## src/rtl/ballot_pkg.sv

```systemverilog
// Shared constants and state encoding for the ballot collector.
package ballot_pkg;

    localparam int unsigned NP_W         = 32;
    localparam int unsigned VIP_W        = 8;
    localparam int unsigned IDX_W        = 5;
    localparam int unsigned CNT_W        = 6;
    localparam int unsigned TOTAL_VOTERS = NP_W + VIP_W + 1;

    localparam logic [1:0] CLS_NP   = 2'd0;
    localparam logic [1:0] CLS_VIP  = 2'd1;
    localparam logic [1:0] CLS_VVIP = 2'd2;

    typedef enum logic [1:0] {
        S_IDLE    = 2'd0,
        S_COLLECT = 2'd1,
        S_DONE    = 2'd2
    } state_t;

endpackage

```

## src/rtl/ballot_decode.sv

```systemverilog
// Maps a (class, index) ballot onto a one-hot bit in the concatenated voter
// space {vvip, vip, np} and flags whether the ballot is legal.
//   in_class : ballot class (np / vip / vvip / illegal)
//   in_idx   : voter index within its class
//   sel_c    : one-hot select, all zero when illegal
//   legal_c  : ballot addresses an existing voter
module ballot_decode
    import ballot_pkg::*;
#(
    parameter int unsigned NP_W_P  = NP_W,
    parameter int unsigned VIP_W_P = VIP_W,
    parameter int unsigned IDX_W_P = IDX_W
) (
    input  logic [1:0]                     in_class,
    input  logic [IDX_W_P-1:0]             in_idx,
    output logic [NP_W_P+VIP_W_P:0]        sel_c,
    output logic                           legal_c
);

    localparam int unsigned TOT_W = NP_W_P + VIP_W_P + 1;

    always_comb begin
        sel_c   = '0;
        legal_c = 1'b0;
        case (in_class)
            CLS_NP: begin
                if (32'(in_idx) < NP_W_P) begin
                    legal_c = 1'b1;
                    sel_c   = TOT_W'(1) << in_idx;
                end
            end
            CLS_VIP: begin
                if (32'(in_idx) < VIP_W_P) begin
                    legal_c = 1'b1;
                    sel_c   = TOT_W'(1) << (NP_W_P + 32'(in_idx));
                end
            end
            CLS_VVIP: begin
                if (in_idx == '0) begin
                    legal_c = 1'b1;
                    sel_c   = TOT_W'(1) << (TOT_W - 1);
                end
            end
            default: begin
                sel_c   = '0;
                legal_c = 1'b0;
            end
        endcase
    end

endmodule

```

## src/rtl/ballot_collector.sv

```systemverilog
// Collects ballots one per cycle during an open round and presents the
// assembled np / vip / vvip yes-vectors on a valid/ack handshake.
//   clk, reset (async, active-low)
//   start / close     : open / end a round (pulses)
//   in_valid/in_ready : ballot handshake; in_class, in_idx, in_yes payload
//   np, vip, vvip     : collected yes-vectors
//   voted_cnt         : distinct voters this round
//   dup_err, bad_err  : sticky repeat / illegal ballot flags
//   out_valid/out_ack : result handshake; busy high in COLLECT and DONE
module ballot_collector
    import ballot_pkg::*;
#(
    parameter int unsigned NP_W_P  = NP_W,
    parameter int unsigned VIP_W_P = VIP_W,
    parameter int unsigned IDX_W_P = IDX_W,
    parameter int unsigned CNT_W_P = CNT_W
) (
    input  logic                 clk,
    input  logic                 reset,
    input  logic                 start,
    input  logic                 close,
    input  logic                 in_valid,
    output logic                 in_ready,
    input  logic [1:0]           in_class,
    input  logic [IDX_W_P-1:0]   in_idx,
    input  logic                 in_yes,
    output logic [NP_W_P-1:0]    np,
    output logic [VIP_W_P-1:0]   vip,
    output logic                 vvip,
    output logic [CNT_W_P-1:0]   voted_cnt,
    output logic                 dup_err,
    output logic                 bad_err,
    output logic                 out_valid,
    input  logic                 out_ack,
    output logic                 busy
);

    localparam int unsigned TOT_W = NP_W_P + VIP_W_P + 1;

    state_t               state_q, state_d;
    logic [TOT_W-1:0]     mask_q, vec_q;
    logic [CNT_W_P-1:0]   cnt_q;
    logic                 dup_q, bad_q, out_valid_q, in_ready_q, busy_q;

    logic [TOT_W-1:0]     sel_c;
    logic                 legal_c, accept_c, repeat_c, fresh_c, last_c;

    ballot_decode #(
        .NP_W_P  (NP_W_P),
        .VIP_W_P (VIP_W_P),
        .IDX_W_P (IDX_W_P)
    ) u_decode (
        .in_class (in_class),
        .in_idx   (in_idx),
        .sel_c    (sel_c),
        .legal_c  (legal_c)
    );

    // in_ready_q is only ever high in COLLECT, so it qualifies acceptance.
    assign accept_c = in_valid && in_ready_q;
    assign repeat_c = |(mask_q & sel_c);
    assign fresh_c  = accept_c && legal_c && !repeat_c;
    assign last_c   = fresh_c && (cnt_q == CNT_W_P'(TOT_W - 1));

    // Next-state logic.
    always_comb begin
        state_d = state_q;
        case (state_q)
            S_IDLE:    if (start)           state_d = S_COLLECT;
            S_COLLECT: if (close || last_c) state_d = S_DONE;
            S_DONE:    if (out_ack)         state_d = S_IDLE;
            default:                        state_d = S_IDLE;
        endcase
    end

    // State register plus handshake outputs derived from the next state.
    always_ff @(posedge clk or negedge reset) begin
        if (!reset) begin
            state_q     <= S_IDLE;
            in_ready_q  <= 1'b0;
            out_valid_q <= 1'b0;
            busy_q      <= 1'b0;
        end else begin
            state_q     <= state_d;
            in_ready_q  <= (state_d == S_COLLECT);
            out_valid_q <= (state_d == S_DONE);
            busy_q      <= (state_d != S_IDLE);
        end
    end

    // Round data: cleared on start, updated per accepted ballot.
    always_ff @(posedge clk or negedge reset) begin
        if (!reset) begin
            mask_q <= '0;
            vec_q  <= '0;
            cnt_q  <= '0;
            dup_q  <= 1'b0;
            bad_q  <= 1'b0;
        end else if (state_q == S_IDLE && start) begin
            mask_q <= '0;
            vec_q  <= '0;
            cnt_q  <= '0;
            dup_q  <= 1'b0;
            bad_q  <= 1'b0;
        end else if (accept_c) begin
            if (!legal_c) begin
                bad_q <= 1'b1;
            end else if (repeat_c) begin
                dup_q <= 1'b1;
            end else begin
                mask_q <= mask_q | sel_c;
                vec_q  <= (vec_q & ~sel_c) | (in_yes ? sel_c : '0);
                cnt_q  <= cnt_q + CNT_W_P'(1);
            end
        end
    end

    assign np        = vec_q[NP_W_P-1:0];
    assign vip       = vec_q[NP_W_P+VIP_W_P-1:NP_W_P];
    assign vvip      = vec_q[TOT_W-1];
    assign voted_cnt = cnt_q;
    assign dup_err   = dup_q;
    assign bad_err   = bad_q;
    assign out_valid = out_valid_q;
    assign in_ready  = in_ready_q;
    assign busy      = busy_q;

endmodule

```

## config.mk

```make
export PLATFORM = asap7
export DESIGN_NAME = ballot_collector
export DESIGN_NICKNAME = d
export VERILOG_FILES = /design/src/rtl/ballot_pkg.sv /design/src/rtl/ballot_decode.sv /design/src/rtl/ballot_collector.sv
export SDC_FILE = /design/constraint.sdc
export NUM_CORES = 1
export LEC_CHECK = 0
export ABC_CLOCK_PERIOD_IN_PS = 890
export BUFFER_PORTS_ARGS = -buffer_cell BUFx4_ASAP7_75t_R
export CORE_MARGIN = 0.5
export CORE_UTILIZATION = 45
export CORNER = TC
export CTS_BUF_LIST = BUFx4_ASAP7_75t_R
export CTS_CLUSTER_DIAMETER = 8
export CTS_CLUSTER_SIZE = 24
export DETAILED_ROUTE_END_ITERATION = 12
export HOLD_SLACK_MARGIN = 5.0
export PLACE_DENSITY_LB_ADDON = 0.3
export SLEW_MARGIN = 20
export SYNTH_ARGS = -nofsm -noshare
export SYNTH_HDL_FRONTEND = slang
export SYNTH_HIERARCHICAL = 1
export SYNTH_MINIMUM_KEEP_SIZE = 0
export SYNTH_SLANG_ARGS = --single-unit
```

## constraint.sdc

```tcl
# times in ps, capacitances in fF
create_clock -name clk -period 890 [get_ports clk]
set_input_delay 222.5 -clock clk [delete_from_list [all_inputs] [get_ports clk]]
set_output_delay 222.5 -clock clk [all_outputs]
set_load 5 [all_outputs]
```

* Word level (Yosys, flattened, before mapping)
Index checks and enable logic that the tools add are counted.
** Word-level totals
- Register bits after elaboration :: 95
- Input port bits :: 14
- Output and inout bits :: 52
- Word-level logic and storage cells :: 76
** Operators by class
- Add/sub/neg operators :: 2
- Magnitude comparators :: 1
- Eq/ne operators :: 9
- Shift operators :: 2
- Multiplexer cells :: 30
- Bitwise logic cells :: 5
- Reductions and logical operators :: 18
** Operators with widths (number)
- 41-bit two-way mux :: 11
- 41-bit case mux with 3 select lines :: 1
- 41-bit bitwise AND :: 2
- 41-bit OR :: 2
- 41-bit NOT :: 1
- 41-bit OR reduction :: 1
- 1-bit by 32-bit left shift with 41-bit output, first input constant :: 1
- 1-bit by 5-bit left shift with 41-bit output, first input constant :: 1
- 6-bit two-way mux :: 4
- 1-bit two-way mux :: 9
- 2-bit nonzero test :: 4
- 6-bit by 5-bit adder with 7-bit output, first input constant :: 1
- 6-bit by 1-bit adder with 6-bit output, second input constant :: 1
- 2-bit by 1-bit == test with 1-bit output, second input constant :: 3
- 2-bit == test, second input constant :: 3
- 6-bit == test, second input constant :: 1
- 2-bit two-way mux :: 3
- 2-bit case mux with 3 select lines :: 1
- 3-bit AND reduction :: 2
- 1-bit logical AND :: 5
- 5-bit zero test :: 1
- 5-bit by 4-bit < comparator with 1-bit output, second input constant :: 1
- 2-bit zero test :: 2
- 2-bit by 1-bit inequality test with 1-bit output, second input constant :: 2
- other kinds (4) :: 4

* Longest topological paths before layout
Gate-level depths: netlist of run 1.
- Word-level depth :: 13
- Depth in mapped cells :: 12
- Depth with buffers taken out :: 9

* Hierarchy
The synthesis of run 1 kept the hierarchy.
** Modules (own cells, without submodules)
- ballot_collector :: times used 1, cells each 489, area each 70.830 µm², sequential area each 35.254 µm²
- ballot_decode :: times used 1, cells each 75, area each 6.605 µm², sequential area each 0.000 µm²

* Worst setup path before layout of run 1
No wires, ideal clock.
- Path type :: input-to-reg
- Start :: in in_idx[0]
- End :: reg vec_q[0]
- Setup time :: 27.9 ps
- Arrival time :: 556.6 ps
- Required time :: 862.1 ps
- Setup slack :: 305.5 ps
- Stages :: 10
- Path buffers :: 2
- Path through :: BUFx2 NAND2x1 NOR2x1 AO22x1 OR4x1 OR4x1 OR5x1 BUFx2 AO21x1 OAI21x1
** Between the ends
- Elaborated cells on any way between the ends :: 24
- Classes of those cells :: 1 x add/sub; 1 x order compare; 1 x eq/ne; 2 x shift; 11 x mux; 4 x bitwise; 4 x reduce/logical
** RTL lines
- start, declared :: RTL line ballot_collector.sv:25 : input logic [IDX_W_P-1:0] in_idx,
- 6-bit by 5-bit adder with 7-bit output :: RTL line ballot_decode.sv:35 : sel_c = TOT_W'(1) << (NP_W_P + 32'(in_idx));
- 1-bit by 32-bit left shift with 41-bit output :: RTL line ballot_decode.sv:35
- 41-bit two-way mux :: RTL line ballot_decode.sv:33 : if (32'(in_idx) < VIP_W_P) begin
- 41-bit case mux with 3 select lines (*) :: RTL line ballot_decode.sv:25 : case (in_class)
- net sel_c[9] :: RTL line ballot_collector.sv:45 : logic [TOT_W-1:0] sel_c;
- 41-bit bitwise AND (*) :: RTL line ballot_collector.sv:61 : assign repeat_c = |(mask_q & sel_c);
- 41-bit OR reduction (*) :: RTL line ballot_collector.sv:61
- 2-bit by 1-bit inequality test with 1-bit output (no line) (*)
- 3-bit AND reduction (no line) (*)
- end signal, assigned :: RTL line ballot_collector.sv:112 : vec_q <= (vec_q & ~sel_c) | (in_yes ? sel_c : '0);
- end, declared :: RTL line ballot_collector.sv:41 : logic [TOT_W-1:0] mask_q, vec_q;
Mark *: on every way through the listed nets, which the timed path passes. The rest lies on a longest branch. The select of a mux whose other input is x is not followed.
A chain may end at the register's enable or synchronous reset.

* Worst setup path after layout of run 1
- Start :: in in_idx[2]
- End :: reg mask_q[29]
** Between the ends
- Elaborated cells on any way between the ends :: 21
- Classes of those cells :: 1 x add/sub; 1 x order compare; 1 x eq/ne; 2 x shift; 10 x mux; 2 x bitwise; 4 x reduce/logical
** RTL lines
- 6-bit by 5-bit adder with 7-bit output :: RTL line ballot_decode.sv:35
- 1-bit by 32-bit left shift with 41-bit output :: RTL line ballot_decode.sv:35
- 41-bit two-way mux :: RTL line ballot_decode.sv:33
- 41-bit case mux with 3 select lines (*) :: RTL line ballot_decode.sv:25
- net sel_c[16] :: RTL line ballot_collector.sv:45
- 41-bit bitwise AND (*) :: RTL line ballot_collector.sv:61
- 41-bit OR reduction (*) :: RTL line ballot_collector.sv:61
- 2-bit by 1-bit inequality test with 1-bit output (no line) (*)
- 3-bit AND reduction (no line) (*)
- end signal, assigned :: RTL line ballot_collector.sv:111 : mask_q <= mask_q | sel_c;
- end, declared :: RTL line ballot_collector.sv:41
Marks and branches as above.

==> flow_summary.toml, run 1 <==
[synthesis]
synth.area.top_cells = "DFFASRHQNx1 46%, AO22x1 8.3%, INVx1 6.0%"
synth_most_common_cell = "INVx1"
synthCells = 564
ys_seq_area_frac = 0.455
postSynthAreaPerCell_um2 = 0.137
synth_largest_area_cell = "DFFASRHQNx1"
synth-main-ff-cell = "DFFASRHQNx1"
synth.top_cells.by_count = "106 x INVx1, 93 x DFFASRHQNx1, 50 x AO21x1"
synth_top_area_frac = 0.455
ys_ff_latch = 93
synth_cell_types = 30
synth_warnings = 33
async_flop_share = 1.00
synth_area_um2 = 77.4

[timing]
max-slew-margin-rel = 0.276
setup_tns_ps = 0
fin_crit_ps = 619
fin_worst_skew_ps = 4.85
fmax_mhz = 1620
tightest_slew_ps = 232
drv_slew = 0
rsz0062_at_grt = "false"
post-route-period-util = 0.695
finalHoldViolCount = 0
holdWs_ps = 58.5
setup_viol = 0

[clocking]
cts_resized = 0
tritoncts = "done"
numClockSinks = 93
clk_latency_ps = 66
cts_setup_buffers = 0
clkSlewWorstSetupHoldPaths_ps = 24
cts_inserted_buffers = 9
cts_hold_buf = 0
cts-root-buf = "BUFx4"
ctsLongestPathBuffers = 2
cts_max_level = 3

[global_route]
grt_pass1_vias = 5174
grt_start_max_net_pins = 94
track_usage = 0.102
grt_pass1_wl_mm = 2.57
grt_overflow = 0

[placed_design]
placedCellCount = 792
place_congestion = 0.556
dpl-instance-area_um2 = 88.8
io_buffers = 65
hpwl_mm = 1.17

[drt]
firstDrtPassIters = 4
via_count = 5713
drtAntennaViolNets = 0
drt-initial-drc-count = 106
wirelength_mm = 1.62
drcViolationCount = 0
via_per_inst = 7.08
wl_per_cell_um = 2.00

[die]
die_w_um = 14.1
fp.dieH_um = 14.1
start_util = 0.457
core_um2 = 169
dieArea_um2 = 199
ioPinCount = 66
rows = 48

[critical_path]
critical_path.most_common_cell = "OR5x1"
cp_slowest_stage_delay_ps = 109
required_ps = 936
worst-setup-path-type = "in2reg"
crit_family = "simple AND/OR/NAND/NOR gates"
cp_max_fo = 29
start_kind = "input port"
cp_slowest_cell = "NOR3x1"
worst-path-buf-inv = 2
crit_chain = "BUFx4, OR5x1, INVx1, AND3x1, AO22x1, OR5x1, OR4x1, NOR3x1, AND2x2, OA21x2"
worstPathArrival_ps = 665
endpoint_kind = "flip-flop"

[worst_hold_path]
min_path_type = "reg2reg"

[finish]
nets = 723
synthToLayoutAreaGrowth_pct = 17.3
drive_gt1_frac = 0.238
fin_area_um2 = 90.8
final_cells = 807
diodes = 0
fin_util = 0.536

[outcome]
status = "completed"

[flow_run]
max_cap_violations = 0

[power_and_ir_drop]
leakagePower_uw = 0.0719
powerDensity_nw_per_um2 = 2190
ir_worst_vdd_v = 0.000890
worst paths after layout:
| path | startpoint | to | slack, ps | depth (start not counted) |
|---|---|---|---|---|
| worst max-delay path | in_idx[2] | mask_q[29] | 271 | 10 |
| worst min-delay path | vec_q[0] | vec_q[0] | 59 | 1 |
| worst max register to register | mask_q[27] | mask_q[29] | 472 | 7 |
| worst min register to register | vec_q[0] | vec_q[0] | 59 | 1 |
| max in group asynchronous | reset | mask_q[0] | 627 | 3 |
| min in group asynchronous | reset | busy | 150 | 1 |
power by group:
group          leakage [uW]  total (uW)  internal (uW)  switching [uW]
combinational        0.0575        61.2           16.7            44.5
sequential           0.0131        78.1           74.6            3.55
clock               0.00130        59.1           19.7            39.5
total                0.0719         198            111            87.5
worst register-to-register path: cells and delay by family (launching register included):
| family | cells | stage delay [ps] |
|---|---|---|
| AO/OA/AOI/OAI | 2 | 52 |
| flip-flops | 1 | 59 |
| AND/OR/NAND/NOR | 4 | 272 |
| buffers and inverters | 1 | 16 |
cell families (layout without fill, tap and decap cells):
kind of cell,count (synthesis),in the layout,share of synthesized area
other,1,93,0.000565
DFF,93,93,0.455
AOI/OAI and AO/OA,171,171,0.258
buffers and inverters,134,189,0.0904
and+or+nand+nor,165,165,0.196
cell usage in the layout (no fill, tap or decap), types with 4 or more instances in the layout:
cell type and count:
INVx1 106, DFFASRHQNx1 93, TIEHIx1 93, BUFx4 74, AO21x1 50, AO22x1 49, NAND2x1 31, AND3x1 29
OR2x2 29, OAI21x1 29, AND2x2 25, NOR2x1 20, OA21x2 20, AOI211x1 15, AND4x1 6, OR4x1 6
OR3x1 5, OR5x1 5, OR5x2 4
sequential cells by signal, summed over array words and instances, names as in the netlist:
signal     cells
bad_err        1
vec_q         41
dup_err        1
busy           1
voted_cnt      6
mask_q        41
out_valid      1
state_q        1
cell type report:
class	instances	area, um^2
clock buffers	9	0.919
well taps	96	2.80
flip-flops and latches	93	35.3
fillers	949	78.5
inverters	107	4.71
repair buffers	69	7.68
tie cells	93	4.07
multi-input cells	336	35.1
clock inverters	4	0.248
per-stage QoR:
stage,power [uW],setup WS [ps]
after CTS,198,278
final,198,271
after global placement,140,214
after detailed placement,141,210
after floorplan,131,306
after global routing,207,258
metal layers:
| layer | wire, um | share of wire | track usage |
|---|---|---|---|
| M3 | 775 | 0.48 | 0.195 |
| M5 | 35 | 0.022 | 0.0266 |
| M4 | 163 | 0.10 | 0.0237 |
| M2 | 641 | 0.40 | 0.257 |
| M7 | 0 | 0 | 0 |
| M6 | 0 | 0 | 0 |
Power figures use the tool's default switching activity.
==> run 2, diff against run 1 <==
- ABC_AREA: not set -> 1
- ABC_CLOCK_PERIOD_IN_PS: 890 -> 579
- clock period: 890 -> 579 ps (I/O delays scaled with it)
==> run 2 against run 1 <==
Effect of this change:
- synthesized cell count rose by 9.6%
- global-route usage barely moved
- sequential share of layout area fell by 3.1 points
- critical path depth rose by 4
- power rose by 65%
- wire length rose by 6.4%
- critical path type unchanged
==> flow_summary.toml, run 2 <==
[finish]
nets = 778
final_cells = 869
diodes = 0
final_cell_mix = "116 x INVx1, 94 x NOR2x1, 93 x DFFASRHQNx1, 93 x TIEHIx1, 74 x BUFx4"
final_common_cell = "INVx1"
fin_area_um2 = 98.7
drive_gt1_frac = 0.218
synthToLayoutAreaGrowth_pct = 15.9

[timing]
setup_ws_ps = 102
fmax_mhz = 2100
tightest_slew_ps = 120
post-route-period-util = 0.824
drv_slew = 0
max-slew-margin-rel = 0.626
finalHoldViolCount = 0
setup_tns_ps = 0
holdWs_ps = 55.8
fin_worst_skew_ps = 6.20
rsz0062_at_grt = "false"
fin_crit_ps = 477
setup_viol = 0

[placed_design]
place_congestion = 0.560
dpl_worst_slack_ps = 36.7
hpwl_mm = 1.28
io_buffers = 65
placedCellCount = 851
dpl-instance-area_um2 = 96.3

[synthesis]
yosys.area_share.simple = 0.273
synth.top_cells.by_count = "117 x INVx1, 94 x NOR2x1, 93 x DFFASRHQNx1"
synth_cell_types = 35
ys_ff_latch = 93
ys_seq_area_frac = 0.414
async_flop_share = 1.00
synth_comb_area_leader = "simple AND/OR/NAND/NOR gates"
synth_warnings = 33
synth_top_area_frac = 0.414
synth_largest_area_cell = "DFFASRHQNx1"
synth_compound_area_frac = 0.201
synth.area.top_cells = "DFFASRHQNx1 41%, NOR2x1 9.7%, INVx1 6.0%"
synth-main-ff-cell = "DFFASRHQNx1"
synthCells = 618
synth_fa_ha_area_frac = 0
synth_most_common_cell = "INVx1"
synth_area_um2 = 85.1
postSynthAreaPerCell_um2 = 0.138
synth_xor_area_frac = 0.00377

[drt]
via_per_inst = 6.79
drt-initial-drc-count = 103
m2_length_um = 639
drtAntennaViolNets = 0
m4WireLength_um = 143
wl_per_cell_um = 1.98
dr_wl_m3_um = 874
wirelength_mm = 1.72
via_count = 5897
firstDrtPassIters = 3
drcViolationCount = 0

[power_and_ir_drop]
clkPwrFrac = 0.313
intPower_uw = 178
powerDensity_nw_per_um2 = 3320
leakagePower_uw = 0.0760
switching_share = 0.457
seq_power_share = 0.366
power_frac_comb = 0.321
ir_worst_vdd_v = 0.00178
power_switching_uw = 149

[die]
dieArea_um2 = 218
fp.dieH_um = 14.8
start_util = 0.462
core_um2 = 184
ioPinCount = 66
rows = 50
die_w_um = 14.8

[clocking]
clkSlewWorstSetupHoldPaths_ps = 30
cts_setup_buffers = 0
cts-root-buf = "BUFx4"
cts_inserted_buffers = 9
cts_max_level = 3
ctsLongestPathBuffers = 2
clk_latency_ps = 68
cts_hold_buf = 0
cts_resized = 0
numClockSinks = 93
tritoncts = "done"

[global_route]
track_usage = 0.102
grt_overflow = 0
grt_pass1_vias = 5595
grt_pass1_wl_mm = 2.77
grt_start_max_net_pins = 94

[critical_path]
r2r_cells = 11
regToRegSetupSlack_ps = 242
start_kind = "input port"
endpoint_kind = "flip-flop"
cp_max_fo = 20
required_ps = 639
worstPathArrival_ps = 537
worst-setup-path-type = "in2reg"
worstSetupStartpoint = "in_class[0]"
crit_end = "vec_q[37]"
r2r_end = "vec_q[37]"
r2r-start = "mask_q[24]"

[worst_hold_path]
min_from = "voted_cnt[5]"
min_path_type = "reg2reg"

[outcome]
status = "completed"

[flow_run]
max_cap_violations = 0
-- run 2: cell types whose count changed after synthesis, sizes merged, moves of 19 or more --
cell,change
NOR3,+20
AO32,+23
OR2,-29
AND2,-19
INV,+23
NOR2,+80
-- run 2: kinds of logic after synthesis --
| kind of cell | Yosys count |
|---|---|
| simple gates | 215 |
| buf+inv | 161 |
| compound gates | 146 |
| flops | 93 |
| xor+xnor | 2 |
| other cells | 1 |
-- run 2: critical path, cell delays in order --
cell and delay, ps:
BUFx4 27, NOR2x2 16, NAND2x2 50, NOR3x1 48, INVx1 27, OAI22x1 18
NOR2x1 17, NAND2x1 14, NOR2x1 17, NAND2x2 17, NOR3x2 18, NOR2x2 25
BUFx3 42, AO22x1 36
-- run 2: metrics by stage --
| stage | total power [uW] | util |
|---|---|---|
| finish | 327 | 0.535 |
| global route | 340 | 0.535 |
| CTS | 329 | 0.531 |
| detailed placement | 228 | 0.522 |
| global placement | 226 | 0.522 |
| floorplan | 209 | - |
-- run 2: worst min path at each step --
stage	cells past startpoint	to
after floorplan	1	voted_cnt[5]
after global placement	1	voted_cnt[5]
after detailed placement	1	voted_cnt[5]
after CTS	1	voted_cnt[5]
after global routing	1	voted_cnt[5]
final	1	voted_cnt[5]
-- run 2: area by class of cell --
class | instances | area, um^2
fillers | 969 | 85.8
multi-input cells | 363 | 40.7
flip-flops and latches | 93 | 35.3
repair buffers | 74 | 8.00
inverters | 130 | 5.99
tie cells | 93 | 4.07
well taps | 100 | 2.92
clock buffers | 9 | 0.919
clock inverters | 7 | 0.802
-- run 2: power by group through the flow --
stage / logic [uW] / clock network (uW) / registers (uW)
finish: 105 / 102 / 120
global route: 111 / 110 / 120
CTS: 104 / 105 / 120
detailed placement: 104 / 0 / 124
global placement: 103 / 0 / 123
floorplan: 86.1 / 0 / 123
-- run 2: per-layer routing --
metal,vias up,GRT usage
M4,69,0.0204
M3,320,0.206
M6,0,0
M5,2,0.0330
M1,2203,-
M7,-,0
M2,3303,0.240
==> run 3, diff against run 2 <==
- ABC_CLOCK_PERIOD_IN_PS: 579 -> 450
- clock period: 579 -> 450 ps (I/O delays scaled with it)
==> run 3 against run 2 <==
Effect of this change:
- non-clock buffer count grew 57
- largest power group unchanged
- power increased by 32%
- largest cell class unchanged
- critical path type unchanged
- sequential power increased by 28%
==> flow_summary.toml, run 3 (synthesis results as in run 2) <==
[clocking]
cts_resized = 0
cts_hold_buf = 0
tritoncts = "done"
cts_max_level = 3
cts_inserted_buffers = 9
cts_setup_buffers = 0
clk_latency_ps = 67
cts-root-buf = "BUFx4"
ctsLongestPathBuffers = 2
numClockSinks = 93
clkSlewWorstSetupHoldPaths_ps = 30

[power_and_ir_drop]
ir_worst_vdd_v = 0.00194
leakagePower_uw = 0.0868
powerDensity_nw_per_um2 = 4170

[critical_path]
cp_max_fo = 12
start_kind = "input port"
worstPathArrival_ps = 450
endpoint_kind = "flip-flop"
worst-setup-path-type = "in2reg"
required_ps = 497

[finish]
final_cell_mix = "116 x INVx1, 94 x NOR2x1, 93 x DFFASRHQNx1, 93 x TIEHIx1, 74 x BUFx4"
fin_area_um2 = 104
drive_gt1_frac = 0.272
final_common_cell = "INVx1"
synthToLayoutAreaGrowth_pct = 21.8
diodes = 0
fin_util = 0.562
fillCellCount = 962
nets = 835

[timing]
finalHoldViolCount = 0
setup_viol = 0
fmax_mhz = 2480
drv_slew = 0
rsz0062_at_grt = "false"
tightest_slew_ps = 249
fin_worst_skew_ps = 5.56
holdWs_ps = 55.7
fin_crit_ps = 403
max-slew-margin-rel = 0.221
post-route-period-util = 0.895

[flow_run]
max_cap_violations = 0

[drt]
via_per_inst = 6.58
dr_wl_m3_um = 903
wl_per_cell_um = 1.85
drtAntennaViolNets = 0
drt-initial-drc-count = 92
wirelength_mm = 1.72
firstDrtPassIters = 4
m4WireLength_um = 133
m2_length_um = 625
via_count = 6095
drcViolationCount = 0

[global_route]
grt_pass1_vias = 5889
grt_start_max_net_pins = 94
grtUsagem4 = 0.0184
grt.busiest_layer = "M2"
grt_overflow = 0
m2_usage = 0.229
track_usage = 0.101
use_m3 = 0.216
grt_pass1_wl_mm = 2.79

[die]
rows = 50
start_util = 0.462
fp.dieH_um = 14.8
ioPinCount = 66
dieArea_um2 = 218
core_um2 = 184
die_w_um = 14.8

[placed_design]
io_buffers = 65
dpl-instance-area_um2 = 102
place_congestion = 0.578
hpwl_mm = 1.31

[outcome]
status = "completed"

[worst_hold_path]
min_path_type = "reg2reg"
## run 3: final cells by class
type	instances	area [um^2]	share of cell area
multi-input cells	363	40.7	0.392
clock buffers	9	0.919	0.00886
inverters	130	5.99	0.0578
flip-flops and latches	93	35.3	0.340
tie cells	93	4.07	0.0392
repair buffers	131	13.0	0.126
well taps	100	2.92	0.0281
clock inverters	7	0.816	0.00787
## run 3: where the power goes
part	switching, uW	internal, uW
sequential	5.87	148
combinational	100	44.0
clock	90.0	44.0
total	196	236
## run 3: layer usage
| layer | vias to the layer above | part of all wire |
|---|---|---|
| M2 | 3387 | 0.36 |
| M6 | 0 | 0 |
| M5 | 0 | 0.031 |
| M3 | 326 | 0.53 |
| M4 | 65 | 0.078 |
| M1 | 2317 | - |
| M7 | - | 0 |
## run 3: path summary, 6_finish.rpt
check	endpoint	slack [ps]	depth (start not counted)	from
worst max-delay path	vec_q[32]	47	13	in_class[1]
worst min-delay path	voted_cnt[5]	56	1	voted_cnt[5]
min in group asynchronous	voted_cnt[4]	74	1	reset
max in group asynchronous	mask_q[17]	304	1	reset
worst min register to register	voted_cnt[5]	56	1	voted_cnt[5]
worst max register to register	mask_q[39]	123	4	state_q[0]
## run 3: metrics by stage
step | total power (uW) | worst slack (ps) | setup TNS (ps) | std cells
6_report | 432 | 47.1 | 0 | 926
5_1_grt | 448 | 43.4 | 0 | 926
4_1_cts | 435 | 56.8 | 0 | 926
3_5_place_dp | 303 | -15.6 | -458 | 910
3_3_place_gp | 302 | -7.67 | -98.5 | 910
2_1_floorplan | 269 | 17.4 | 0 | 710
## run 3: critical path, stage by stage
cell	delay [ps]
BUFx4	30
NOR2x2	14
NAND2x2	26
BUFx6f	34
NOR2x1	20
AOI22x1	18
NAND2x1	23
NOR3x1	20
NAND2x1	33
NOR3x2	29
NOR2x2	28
BUFx6f	29
AO22x1	24
